File: config.mk
export PLATFORM = asap7
export DESIGN_NAME = serial_bus_arbiter
export DESIGN_NICKNAME = d
export VERILOG_FILES = /design/src/rtl/serial_bus_pkg.sv /design/src/rtl/arb_req_rx.sv /design/src/rtl/serial_bus_arbiter.sv
export SDC_FILE = /design/constraint.sdc
export NUM_CORES = 1
export LEC_CHECK = 0
export BUFFER_PORTS_ARGS = -buffer_cell BUFx4_ASAP7_75t_R
export CAP_MARGIN = 5
export CELL_PAD_IN_SITES_DETAIL_PLACEMENT = 0
export CELL_PAD_IN_SITES_GLOBAL_PLACEMENT = 1
export CORE_ASPECT_RATIO = 0.75
export CORE_MARGIN = 0.75
export CORE_UTILIZATION = 30
export CORNER = BC
export DETAILED_ROUTE_END_ITERATION = 16
export MAX_ROUTING_LAYER = M5
export PLACE_DENSITY = 0.62
export SYNTH_ARGS = -nofsm -noshare
export SYNTH_HDL_FRONTEND = slang
export SYNTH_SLANG_ARGS = --single-unit
File: constraint.sdc
# times in ps, capacitances in fF
create_clock -name clk -period 180 [get_ports clk]
set_clock_uncertainty 15 [all_clocks]
set_input_delay 9 -clock clk [delete_from_list [all_inputs] [get_ports clk]]
set_output_delay 9 -clock clk [all_outputs]
set_load 5 [all_outputs]
File: src/rtl/serial_bus_pkg.sv
// Shared types, constants and the round-robin pick helper for serial_bus_arbiter
// and its per-master request receivers.
package serial_bus_pkg;

    localparam int unsigned MAX_MASTERS       = 16;
    localparam int unsigned GRANT_PULSE_LEN   = 2;
    localparam int unsigned RELEASE_PULSE_LEN = 1;

    typedef enum logic [2:0] {
        ArbIdle,
        ArbGrant,
        ArbGap,
        ArbOwn,
        ArbRelease
    } arb_state_t;

    typedef enum logic [1:0] {
        RxIdle,
        RxId,
        RxPend,
        RxWaitLow
    } rx_state_t;

    // First set bit at or after pointer. Bits above the real master count must be
    // zero, which makes the 4-bit wrap equivalent to wrapping modulo that count.
    function automatic logic [3:0] rr_pick(input logic [MAX_MASTERS-1:0] pending,
                                           input logic [3:0]             pointer);
        logic [3:0] pick;
        logic [3:0] idx;
        logic       found;
        pick  = pointer;
        found = 1'b0;
        for (int k = 0; k < int'(MAX_MASTERS); k++) begin
            idx = pointer + 4'(k);
            if (!found && pending[idx]) begin
                pick  = idx;
                found = 1'b1;
            end
        end
        return pick;
    endfunction

endpackage

File: src/rtl/arb_req_rx.sv
// Per-master serial request receiver: start bit, MSB-first slave ID, then a
// pending flag held until the arbiter releases this master.
module arb_req_rx
    import serial_bus_pkg::*;
#(
    parameter int unsigned NUM_SLAVES = 3,
    parameter int unsigned S_ID_W     = 2
) (
    input  logic              clk,
    input  logic              rst,
    input  logic              arb_send_i,
    input  logic              release_i,
    output logic              pending_o,
    output logic [S_ID_W-1:0] id_o,
    output logic              bad_o
);

    localparam int unsigned BIT_W = (S_ID_W > 1) ? $clog2(S_ID_W) : 1;

    rx_state_t         state_q, state_d;
    logic [S_ID_W-1:0] shift_q, shift_d;
    logic [S_ID_W-1:0] id_q, id_d;
    logic [BIT_W-1:0]  bit_cnt_q, bit_cnt_d;
    logic              pending_q, pending_d;
    logic [S_ID_W-1:0] frame_id;

    always_comb begin
        state_d   = state_q;
        shift_d   = shift_q;
        id_d      = id_q;
        bit_cnt_d = bit_cnt_q;
        pending_d = pending_q;
        bad_o     = 1'b0;
        frame_id  = (shift_q << 1) | S_ID_W'(arb_send_i);
        unique case (state_q)
            RxIdle: begin
                if (arb_send_i) begin
                    state_d   = RxId;
                    shift_d   = '0;
                    bit_cnt_d = '0;
                end
            end
            RxId: begin
                shift_d   = frame_id;
                bit_cnt_d = bit_cnt_q + 1'b1;
                if (bit_cnt_q == BIT_W'(S_ID_W - 1)) begin
                    if (32'(frame_id) < NUM_SLAVES) begin
                        pending_d = 1'b1;
                        id_d      = frame_id;
                        state_d   = RxPend;
                    end else begin
                        bad_o   = 1'b1;
                        state_d = RxWaitLow;
                    end
                end
            end
            // arbSend is ignored while pending or owning; only the arbiter ends this state.
            RxPend: begin
                if (release_i) begin
                    pending_d = 1'b0;
                    state_d   = RxWaitLow;
                end
            end
            RxWaitLow: begin
                if (!arb_send_i) begin
                    state_d = RxIdle;
                end
            end
            default: state_d = RxIdle;
        endcase
    end

    always_ff @(posedge clk or posedge rst) begin
        if (rst) begin
            state_q   <= RxIdle;
            shift_q   <= '0;
            id_q      <= '0;
            bit_cnt_q <= '0;
            pending_q <= 1'b0;
        end else begin
            state_q   <= state_d;
            shift_q   <= shift_d;
            id_q      <= id_d;
            bit_cnt_q <= bit_cnt_d;
            pending_q <= pending_d;
        end
    end

    assign pending_o = pending_q;
    assign id_o      = id_q;

endmodule

File: src/rtl/serial_bus_arbiter.sv
// Round-robin arbiter for the shared serial bus: grant pulse, gap, then bus-clear
// on arbCont, with registered master/slave selects. ARB_TIMEOUT_EN adds a forced
// release after TIMEOUT ownership cycles and a timeoutFlag output.
module serial_bus_arbiter
    import serial_bus_pkg::*;
#(
    parameter int unsigned NUM_MASTERS = 2,
    parameter int unsigned NUM_SLAVES  = 3,
    parameter int unsigned S_ID_W      = 2,
    parameter int unsigned GRANT_GAP   = 3
`ifdef ARB_TIMEOUT_EN
    ,
    parameter int unsigned TIMEOUT     = 1024
`endif
) (
    input  logic                   clk,
    input  logic                   rst,
    input  logic [NUM_MASTERS-1:0] arbSend,
    output logic [NUM_MASTERS-1:0] arbCont,
    output logic [NUM_MASTERS-1:0] mSel,
    output logic [S_ID_W-1:0]      sSel,
    output logic                   busBusy,
    output logic                   badReq
`ifdef ARB_TIMEOUT_EN
    ,
    output logic                   timeoutFlag
`endif
);

    localparam int unsigned IDX_W = (NUM_MASTERS > 1) ? $clog2(NUM_MASTERS) : 1;
    localparam int unsigned CNT_W = $clog2(GRANT_GAP + GRANT_PULSE_LEN + 1);

    arb_state_t             state_q, state_d;
    logic [IDX_W-1:0]       owner_q, owner_d;
    logic [IDX_W-1:0]       rr_ptr_q, rr_ptr_d;
    logic [CNT_W-1:0]       cnt_q, cnt_d;
    logic [NUM_MASTERS-1:0] arb_cont_q, arb_cont_d;
    logic [NUM_MASTERS-1:0] m_sel_q, m_sel_d;
    logic [S_ID_W-1:0]      s_sel_q, s_sel_d;
    logic                   bus_busy_q, bus_busy_d;
    logic                   bad_req_q, bad_req_d;
    logic [NUM_MASTERS-1:0] pending, rx_release, rx_bad, owner_oh;
    logic [S_ID_W-1:0]      rx_id [NUM_MASTERS];
    logic [MAX_MASTERS-1:0] pend_ext;

`ifdef ARB_TIMEOUT_EN
    localparam int unsigned TMO_W = $clog2(TIMEOUT + 1);
    logic [TMO_W-1:0] tmo_cnt_q, tmo_cnt_d;
    logic             timeout_q, timeout_d;
`endif

    for (genvar m = 0; m < NUM_MASTERS; m++) begin : g_rx
        arb_req_rx #(
            .NUM_SLAVES(NUM_SLAVES),
            .S_ID_W    (S_ID_W)
        ) u_rx (
            .clk       (clk),
            .rst       (rst),
            .arb_send_i(arbSend[m]),
            .release_i (rx_release[m]),
            .pending_o (pending[m]),
            .id_o      (rx_id[m]),
            .bad_o     (rx_bad[m])
        );
    end

    always_comb begin
        state_d    = state_q;
        owner_d    = owner_q;
        rr_ptr_d   = rr_ptr_q;
        cnt_d      = cnt_q;
        rx_release = '0;
        pend_ext   = '0;
        pend_ext[NUM_MASTERS-1:0] = pending;
`ifdef ARB_TIMEOUT_EN
        tmo_cnt_d  = tmo_cnt_q;
        timeout_d  = 1'b0;
`endif
        unique case (state_q)
            ArbIdle: begin
                if (|pending) begin
                    owner_d = IDX_W'(rr_pick(pend_ext, 4'(rr_ptr_q)));
                    cnt_d   = '0;
                    state_d = ArbGrant;
                end
            end
            ArbGrant: begin
                cnt_d = cnt_q + 1'b1;
                if (cnt_q == CNT_W'(GRANT_PULSE_LEN - 1)) begin
                    cnt_d   = '0;
                    state_d = ArbGap;
                end
            end
            ArbGap: begin
                cnt_d = cnt_q + 1'b1;
                if (cnt_q == CNT_W'(GRANT_GAP - 1)) begin
                    cnt_d   = '0;
                    state_d = ArbOwn;
`ifdef ARB_TIMEOUT_EN
                    tmo_cnt_d = '0;
`endif
                end
            end
            ArbOwn: begin
`ifdef ARB_TIMEOUT_EN
                tmo_cnt_d = tmo_cnt_q + 1'b1;
`endif
                if (arbSend[owner_q]) begin
                    cnt_d   = '0;
                    state_d = ArbRelease;
                end
`ifdef ARB_TIMEOUT_EN
                else if (tmo_cnt_q == TMO_W'(TIMEOUT - 1)) begin
                    cnt_d     = '0;
                    timeout_d = 1'b1;
                    state_d   = ArbRelease;
                end
`endif
            end
            ArbRelease: begin
                cnt_d = cnt_q + 1'b1;
                if (cnt_q == CNT_W'(RELEASE_PULSE_LEN - 1)) begin
                    rx_release[owner_q] = 1'b1;
                    rr_ptr_d = (owner_q == IDX_W'(NUM_MASTERS - 1)) ? '0 : owner_q + 1'b1;
                    cnt_d    = '0;
                    state_d  = ArbIdle;
                end
            end
            default: state_d = ArbIdle;
        endcase

        // Outputs follow the next state so they change on the same edge as the FSM.
        owner_oh          = '0;
        owner_oh[owner_d] = 1'b1;
        bus_busy_d = (state_d == ArbGrant) || (state_d == ArbGap) || (state_d == ArbOwn);
        arb_cont_d = ((state_d == ArbGrant) || (state_d == ArbOwn)) ? owner_oh : '0;
        m_sel_d    = bus_busy_d ? owner_oh : '0;
        s_sel_d    = bus_busy_d ? rx_id[owner_d] : '0;
        bad_req_d  = |rx_bad;
    end

    always_ff @(posedge clk or posedge rst) begin
        if (rst) begin
            state_q    <= ArbIdle;
            owner_q    <= '0;
            rr_ptr_q   <= '0;
            cnt_q      <= '0;
            arb_cont_q <= '0;
            m_sel_q    <= '0;
            s_sel_q    <= '0;
            bus_busy_q <= 1'b0;
            bad_req_q  <= 1'b0;
        end else begin
            state_q    <= state_d;
            owner_q    <= owner_d;
            rr_ptr_q   <= rr_ptr_d;
            cnt_q      <= cnt_d;
            arb_cont_q <= arb_cont_d;
            m_sel_q    <= m_sel_d;
            s_sel_q    <= s_sel_d;
            bus_busy_q <= bus_busy_d;
            bad_req_q  <= bad_req_d;
        end
    end

`ifdef ARB_TIMEOUT_EN
    always_ff @(posedge clk or posedge rst) begin
        if (rst) begin
            tmo_cnt_q <= '0;
            timeout_q <= 1'b0;
        end else begin
            tmo_cnt_q <= tmo_cnt_d;
            timeout_q <= timeout_d;
        end
    end

    assign timeoutFlag = timeout_q;
`endif

    assign arbCont = arb_cont_q;
    assign mSel    = m_sel_q;
    assign sSel    = s_sel_q;
    assign busBusy = bus_busy_q;
    assign badReq  = bad_req_q;

endmodule

==> results of run 1 <==
[power by group through the flow]
stage	sequential, mW	combinational (mW)	clock (mW)
after global routing	0.527	1.01	0.212
after floorplan	0.513	0.779	0
after CTS	0.517	0.949	0.203
after detailed placement	0.525	0.921	0
final	0.517	0.963	0.199
after global placement	0.526	0.923	0
[area by class of cell]
type                    instances  area (um^2)
flip-flops and latches         30         11.4
repair buffers                 45         4.24
well taps                      56         1.63
clock buffers                   7        0.773
clock inverters                 1       0.0875
tie cells                      30         1.31
fillers                       414         46.7
multi-input cells              93         9.62
inverters                      32         1.44
[logic make-up (layout without fill, tap and decap cells)]
family                 Yosys count  count (layout)  synth area share, %
buffers and inverters           43              85                 11.4
AND/OR/NAND/NOR                 50              50                 19.9
other                            1              30                0.185
flip-flops                      30              30                 48.0
XOR/XNOR                         1               1                0.677
AO/OA/AOI/OAI                   42              42                 19.8
[cells in the final DEF, fill, tap and decap left out, types with 2 or more instances in the layout]
cell | Yosys | final
BUFx3 | 2 | 24
DFFASRHQNx1 | 30 | 30
BUFx2 | 2 | 11
AND3x1 | 6 | 5
TIEHIx1 | 1 | 30
AOI21x1 | 5 | 5
AND2x2 | 7 | 7
OA211x2 | 5 | 5
OAI22x1 | 2 | 2
AO32x1 | 2 | 2
AO21x1 | 7 | 6
INVx1 | 31 | 29
NOR2x1 | 8 | 8
OAI21x1 | 5 | 5
NAND2x1 | 10 | 10
BUFx6f | 5 | 4
AO221x1 | 3 | 2
INVx2 | 1 | 3
OR2x2 | 3 | 3
BUFx4 | 0 | 11
OR3x1 | 8 | 8
AND2x4 | 2 | 2
OA21x2 | 12 | 12
NAND2x2 | 3 | 3
[timing repair]
item	CTS	global route
endpoints found under the hold margin	26	0
setup buffers	3	2
cloned	0	0
setup endpoints to repair	9	9
pin swaps	12	4
gates resized for setup	2	1
hold buffers	6	0
[worst paths after layout]
check,startpoint,end,slack (ps),depth (start not counted)
worst max-delay path,owner_q,cnt_q[1],-7,5
worst min-delay path,arbSend[1],badReq,0.4,5
worst max register to register,owner_q,cnt_q[1],-7,5
worst min register to register,g_rx[0].u_rx.id_o[1],g_rx[0].u_rx.id_o[1],25,1
max in group asynchronous,rst,g_rx[1].u_rx.state_q[1],91,5
min in group asynchronous,rst,busBusy,1,4
[stage by stage]
| stage | hold slack [ps] | total power, mW |
|---|---|---|
| after global routing | 1.38 | 1.75 |
| after CTS | 0.657 | 1.67 |
| final | 0.438 | 1.68 |
| after global placement | 19.9 | 1.45 |
| after detailed placement | 19.6 | 1.45 |
| after floorplan | -3.08 | 1.29 |
[flip-flops by register name, indices dropped and copies added (netlist names), 3 cells and up]
signal,count
g_rx.u_rx.id_o,4
cnt_q,3
g_rx.u_rx.state_q,4
state_q,3
[per-layer routing]
layer | GRT usage [%] | up-vias
M4 | 2.10 | 12
M6 | - | 0
M7 | - | -
M1 | - | 647
M5 | 1.34 | 0
M3 | 8.69 | 37
M2 | 12.4 | 927
[worst register-to-register path, stage delays in order, from the launching register on]
cell and delay (ps):
DFFASRHQNx1 55, NAND2x1 13, OA21x2 21, AO221x2 32, XNOR2x2 23, AND2x2 14
==> results.json, run 1 <==
{
  "status": "finished, violations left",
  "violations": "negative setup slack",
  "clockRootBuffer": "BUFx2",
  "wl_per_cell_um": 1.36,
  "final_cells": 294,
  "placed_area_um2": 28.7,
  "ant_nets": 0,
  "p_sw_mw": 0.630,
  "cp_num_buf_inv": 0,
  "io_pins": 12,
  "wl_m2_um": 191,
  "critPathCaptureType": "flip-flop",
  "slowest_stage": "DFFASRHQNx1",
  "fin_crit_ps": 187,
  "hpwl_um": 300,
  "p_leak_nw": 15.8,
  "crit_chain": "NAND2x1 > OA21x2 > AO221x2 > XNOR2x2 > AND2x2",
  "cts_sinks": 30,
  "grt_pass1_vias": 1516,
  "critPathMaxFanout": 4,
  "globalplace.congestion": 0.587,
  "die_h_um": 9.20,
  "final_core_util_pct": 39.5,
  "combPwrFrac_pct": 57.4,
  "p_per_area_nw_per_um2": 55100,
  "synth_commonest_cells": "INVx1 (31), DFFASRHQNx1 (30), OA21x2 (12), NAND2x1 (10)",
  "finalWirelength_um": 400,
  "yosysWarnings": 1,
  "setup.worst_path.start_class": "flip-flop",
  "area_delta_synth_final_pct": 28.7,
  "ir_worst_vdd_mv": 11.8,
  "portBuffers": 11,
  "row_count": 28,
  "clockBufferDepth": 2,
  "synthFlopType": "DFFASRHQNx1",
  "place_inst": 275,
  "setup_tns_ps": -25.4,
  "viasPerCell": 5.52,
  "grt_pass1_wl_um": 693,
  "synth.most_common_cell": "INVx1",
  "critPathTopFamily": "flip-flops",
  "antenna_cells": 0,
  "vias": 1623,
  "swShare_pct": 37.5,
  "cp_slowest_stage_delay_ps": 55,
  "numCtsBuffers": 5,
  "htree_levels": 2,
  "grt_usage_pct": 6.46,
  "start_util_pct": 30.7,
  "internal_power_mw": 1.05,
  "async_flop_share_pct": 100,
  "ys_types": 29,
  "grt_max_degree": 18,
  "drive_gt1_share_pct": 39.9,
  "clkPwrFrac_pct": 11.9,
  "drv_slew": 0,
  "ys_top_cells_by_area": "DFFASRHQNx1 (48%), INVx1 (5.7%), OA21x2 (5.2%)",
  "core_area_um2": 77.2,
  "dieArea_um2": 108,
  "yosysTopAreaCellShare_pct": 48.0,
  "tritoncts": "done",
  "dr.pass1.iters": 2,
  "pwr-share-seq_pct": 30.8,
  "highest_layer": "M5",
  "cts.clk_slew.worst_paths_ps": 25,
  "pre_cts_slack_ps": -4.83,
  "slew_headroom_pct": 71.5,
  "wl_m3_um": 177,
  "nets": 241,
  "rsz0062_at_grt": "yes",
  "hold_viol_final": 0,
  "synth_largest_area_cell": "DFFASRHQNx1",
  "hold_class": "in -> reg",
  "syn-cell-area_um2": 23.7,
  "syn_inst": 167,
  "critPathRequiredTime_ps": 189,
  "worstSkewPairLatency_ps": 39,
  "ys_seq_area_share_pct": 48.0,
  "drcViolationCount": 0,
  "grt_overflow": 0,
  "critical_path_class": "reg -> reg",
  "fmax_mhz": 5360,
  "syn_area_per_cell_um2": 0.142,
  "fin_crit_sh_pct": 104,
  "drt_iter0_markers": 19,
  "dr_wl_m4_um": 24,
  "drv_cap": 0,
  "arrival_ps": 196,
  "synth.ff_latch_count": 30,
  "die_x_um": 11.8,
  "worst_pin_slew_ps": 91.3,
  "worst_slack_ps": -6.71,
  "setup-violations-final": 7,
  "final_cell_area_um2": 30.5
}
Power figures use the tool's default switching activity.
==> inputs of run 2 (changes only) <==
--- a/config.mk
+++ b/config.mk
@@ -16,6 +16,7 @@
 export DETAILED_ROUTE_END_ITERATION = 16
 export MAX_ROUTING_LAYER = M5
 export PLACE_DENSITY = 0.62
+export SKIP_LAST_GASP = 1
 export SYNTH_ARGS = -nofsm -noshare
 export SYNTH_HDL_FRONTEND = slang
 export SYNTH_SLANG_ARGS = --single-unit
==> results.json, run 2 (same netlist as run 1, synthesis figures left out) <==
{
  "cp_num_buf_inv": 0,
  "die_h_um": 9.20,
  "portBuffers": 11,
  "cts.clk_slew.worst_paths_ps": 24,
  "dr.pass1.iters": 2,
  "tritoncts": "done",
  "place_inst": 275,
  "area_delta_synth_final_pct": 28.3,
  "nets": 240,
  "arrival_ps": 196,
  "critPathCaptureType": "flip-flop",
  "drt_iter0_markers": 31,
  "clockRootBuffer": "BUFx2",
  "drv_cap": 0,
  "die_x_um": 11.8,
  "rsz0062_at_grt": "yes",
  "grt_pass1_vias": 1514,
  "slew_headroom_pct": 71.5,
  "globalplace.congestion": 0.587,
  "fin_crit_sh_pct": 104,
  "grt_overflow": 0,
  "crit_chain": "NAND2x1 > OA21x2 > AO221x2 > XNOR2x2 > AND2x2",
  "worstSkewPairLatency_ps": 38,
  "ir_worst_vdd_mv": 11.8,
  "critPathTopFamily": "flip-flops",
  "slowest_stage": "DFFASRHQNx1",
  "grt_max_degree": 18,
  "worst_pin_slew_ps": 91.3,
  "drcViolationCount": 0,
  "hold_viol_final": 0,
  "final_cells": 293,
  "r2r_setup_slack_ps": -7,
  "antenna_cells": 0,
  "cts_sinks": 30,
  "row_count": 28,
  "dieArea_um2": 108,
  "p_per_area_nw_per_um2": 54900,
  "hold_class": "in -> reg",
  "hpwl_um": 300,
  "io_pins": 12,
  "critPathMaxFanout": 4,
  "drive_gt1_share_pct": 39.7,
  "worst_slack_ps": -6.59,
  "fin_crit_ps": 187,
  "critical_path_class": "reg -> reg",
  "htree_levels": 2,
  "finalWirelength_um": 400,
  "core_area_um2": 77.2,
  "setup.worst_path.start_class": "flip-flop",
  "start_util_pct": 30.7,
  "vias": 1616,
  "viasPerCell": 5.52,
  "fmax_mhz": 5360,
  "numCtsBuffers": 5,
  "status": "finished, violations left",
  "cp_slowest_stage_delay_ps": 55,
  "finalPower_mw": 1.67,
  "layout_common_cells": "DFFASRHQNx1 (30), TIEHIx1 (30), INVx1 (29)",
  "critPathRequiredTime_ps": 189,
  "grt_pass1_wl_um": 693,
  "grt_usage_pct": 6.46,
  "clockBufferDepth": 2,
  "p_leak_nw": 15.8,
  "ant_nets": 0,
  "drv_slew": 0,
  "setup-violations-final": 7,
  "wl_per_cell_um": 1.37,
  "violations": "negative setup slack"
}
==> run 2: cell types whose count changed in the layout (fill, tap and decap cells not counted), sizes merged <==
cell  change
BUF       -1
==> run 2: repair_timing <==
item | 4_1_cts | 5_1_grt
resized for setup | 2 | 1
setup endpoints to repair | 9 | 9
hold endpoints to repair | 26 | 0
pin swaps | 11 | 4
setup buffers | 3 | 1
hold buffers | 6 | 0
==> run 2: cell type report <==
class,count,area [um^2]
clock inverter,1,0.0875
fill,416,46.8
clock buffer,7,0.773
tap,56,1.63
multi-input combinational,93,9.62
sequential,30,11.4
inverter,32,1.44
tie,30,1.31
timing repair buffer,44,4.16
==> run 2: final timing paths <==
kind | startpoint | to | cells past startpoint
setup / recovery | owner_q | cnt_q[1] | 5
hold / removal | arbSend[1] | badReq | 5
setup reg to reg | owner_q | cnt_q[1] | 5
hold reg to reg | g_rx[0].u_rx.id_o[1] | g_rx[0].u_rx.id_o[1] | 1
max in group asynchronous | rst | g_rx[1].u_rx.state_q[1] | 5
min in group asynchronous | rst | busBusy | 4
==> run 2: metrics by stage <==
stage	hold slack (ps)	setup WS, ps	TNS [ps]	cell area (um^2)	utilization, %
finish	1.02	-6.59	-24.1	30.4	39.4
floorplan	-3.08	-5.76	-5.76	25.0	-
global route	1.38	-11.5	-59.1	30.4	39.4
global placement	19.9	-4.49	-14.4	28.7	37.2
CTS	0.657	-6.34	-22.1	30.3	39.3
detailed placement	19.6	-4.83	-16.9	28.7	37.2
==> run 2: power by group <==
part	total, mW	switching (mW)	internal, mW
clock	0.199	0.0958	0.103
combinational	0.954	0.437	0.517
sequential	0.517	0.0956	0.421
==> run 2: layer usage <==
| layer | share of wire (%) | vias to the layer above | global-route usage (%) | routed length [um] |
|---|---|---|---|---|
| M1 | - | 645 | - | - |
| M2 | 48 | 919 | 12.4 | 191 |
| M3 | 44 | 40 | 8.69 | 177 |
| M4 | 6.0 | 12 | 2.10 | 24 |
| M5 | 1.5 | 0 | 1.34 | 6 |
| M6 | 0 | 0 | - | 0 |
| M7 | 0 | - | - | 0 |
==> run 2: tightest hold or removal path, cell delays in order <==
cell and delay [ps]:
BUFx2 10, BUFx4 19, INVx1 10, OA33x2 15
INVx1 5
==> inputs of run 3 (changes only) <==
--- a/config.mk
+++ b/config.mk
@@ -16,7 +16,9 @@
 export DETAILED_ROUTE_END_ITERATION = 16
 export MAX_ROUTING_LAYER = M5
 export PLACE_DENSITY = 0.62
+export REMOVE_ABC_BUFFERS = 1
 export SKIP_LAST_GASP = 1
+export SLEW_MARGIN = 30
 export SYNTH_ARGS = -nofsm -noshare
 export SYNTH_HDL_FRONTEND = slang
 export SYNTH_SLANG_ARGS = --single-unit
==> results.json, run 3 (same netlist as run 1, synthesis figures left out) <==
{
  "die_x_um": 11.8,
  "worstSkewPairLatency_ps": 37,
  "grt_pass1_vias": 1447,
  "critical_path_class": "reg -> reg",
  "fmax_mhz": 5430,
  "rsz0062_at_grt": "yes",
  "wl_per_cell_um": 1.40,
  "pwr-share-seq_pct": 30.7,
  "core_area_um2": 77.2,
  "die_h_um": 9.20,
  "antenna_cells": 0,
  "setup.worst_path.start_class": "flip-flop",
  "critPathCaptureType": "flip-flop",
  "arrival_ps": 194,
  "critPathMaxFanout": 6,
  "clockRootBuffer": "BUFx2",
  "finalWirelength_um": 412,
  "dr_wl_m4_um": 31,
  "drt_iter0_markers": 58,
  "num-fill-cells": 410,
  "grt_max_degree": 31,
  "wl_m3_um": 181,
  "drv_slew": 0,
  "pre_cts_slack_ps": -5.58,
  "hpwl_um": 295,
  "setup-violations-final": 3,
  "multi_input_area_um2": 9.75,
  "final_cell_area_um2": 30.5,
  "tritoncts": "done",
  "p_sw_mw": 0.622,
  "wl_m2_um": 193,
  "layout_common_cells": "INVx1 (30), DFFASRHQNx1 (30), TIEHIx1 (30)",
  "drive_gt1_share_pct": 40.6,
  "internal_power_mw": 1.05,
  "worst_slack_ps": -4.28,
  "clkPwrFrac_pct": 11.9,
  "status": "finished, violations left",
  "numCtsBuffers": 5,
  "p_leak_nw": 16.1,
  "drv_cap": 0,
  "nets": 242,
  "hold_class": "in -> reg",
  "holdWs_ps": 3.67,
  "regArea_um2": 11.4,
  "dr.pass1.iters": 4,
  "io_pins": 12,
  "start_util_pct": 30.7,
  "r2r_setup_slack_ps": -4,
  "grt_pass1_wl_um": 692,
  "swShare_pct": 37.1,
  "ant_nets": 0,
  "portBuffers": 11,
  "fin_crit_ps": 184,
  "grt_overflow": 0,
  "drcViolationCount": 0,
  "cts.clk_slew.worst_paths_ps": 20,
  "final_cells": 295,
  "final_core_util_pct": 39.6,
  "combPwrFrac_pct": 57.3,
  "ir_worst_vdd_mv": 16.3,
  "cts_sinks": 30,
  "slew_headroom_pct": 76.3,
  "area_delta_synth_final_pct": 28.9,
  "worst_pin_slew_ps": 75.8,
  "dieArea_um2": 108,
  "viasPerCell": 5.59,
  "critPathRequiredTime_ps": 190,
  "vias": 1648,
  "violations": "negative setup slack",
  "grt_usage_pct": 6.54,
  "globalplace.congestion": 0.622,
  "placed_area_um2": 28.5,
  "fin_crit_sh_pct": 102,
  "place_inst": 275,
  "p_per_area_nw_per_um2": 54800,
  "clockBufferDepth": 2,
  "highest_layer": "M5",
  "hold_viol_final": 0,
  "htree_levels": 2,
  "row_count": 28
}
[run 3: changes by cell type in the layout (fill, tap and decap cells not counted), sizes merged]
cell | previous run | this run
INV | 33 | 32
BUF | 51 | 54
[run 3: power by group through the flow]
stage | Sequential [mW] | Combinational [mW] | Clock (mW)
after global routing | 0.524 | 1.01 | 0.214
after CTS | 0.516 | 0.954 | 0.204
final | 0.515 | 0.960 | 0.200
after floorplan | 0.568 | 0.622 | 0
after global placement | 0.524 | 0.909 | 0
after detailed placement | 0.523 | 0.906 | 0
[run 3: metal layers]
metal / vias to the layer above / GRT usage [%]
M3: 72 / 8.47
M1: 649 / -
M6: 0 / -
M4: 7 / 2.02
M5: 0 / 1.23
M7: - / -
M2: 920 / 13.1
[run 3: worst paths after layout]
check,from,end,depth (start not counted)
setup / recovery,state_q[1],cnt_q[1],6
hold / removal,arbSend[1],g_rx[1].u_rx.state_q[1],5
setup reg to reg,state_q[1],cnt_q[1],6
hold reg to reg,g_rx[0].u_rx.id_o[1],g_rx[0].u_rx.id_o[1],1
max in group asynchronous,rst,g_rx[1].u_rx.state_q[0],5
min in group asynchronous,rst,busBusy,5
[run 3: stage by stage]
stage | TNS (ps) | power [mW]
final | -9.18 | 1.67
after CTS | -11.7 | 1.67
after floorplan | -70.7 | 1.19
after detailed placement | -33.6 | 1.43
after global placement | -25.9 | 1.43
after global routing | -35.3 | 1.74
[run 3: critical path: stages, from the launching register on]
cell and delay [ps]:
DFFASRHQNx1 45, BUFx3 20, NOR2x1 9, AND2x2 16, AO221x2 29, XNOR2x2 23, AND2x2 14
[run 3: what timing repair did]
action / in CTS / in global routing
resized for setup: 5 / 1
endpoints found under the hold margin: 41 / 0
setup buffers: 4 / 2
hold buffers: 6 / 0
setup endpoints to repair: 8 / 9
pin swaps: 12 / 9
[run 3: cell type report]
| cell class | instances | area share [%] |
|---|---|---|
| clock buffer | 8 | 2.91 |
| inverter | 32 | 4.68 |
| multi-input combinational | 93 | 31.9 |
| sequential | 30 | 37.2 |
| tap | 56 | 5.35 |
| tie | 30 | 4.30 |
| timing repair buffer | 46 | 13.6 |
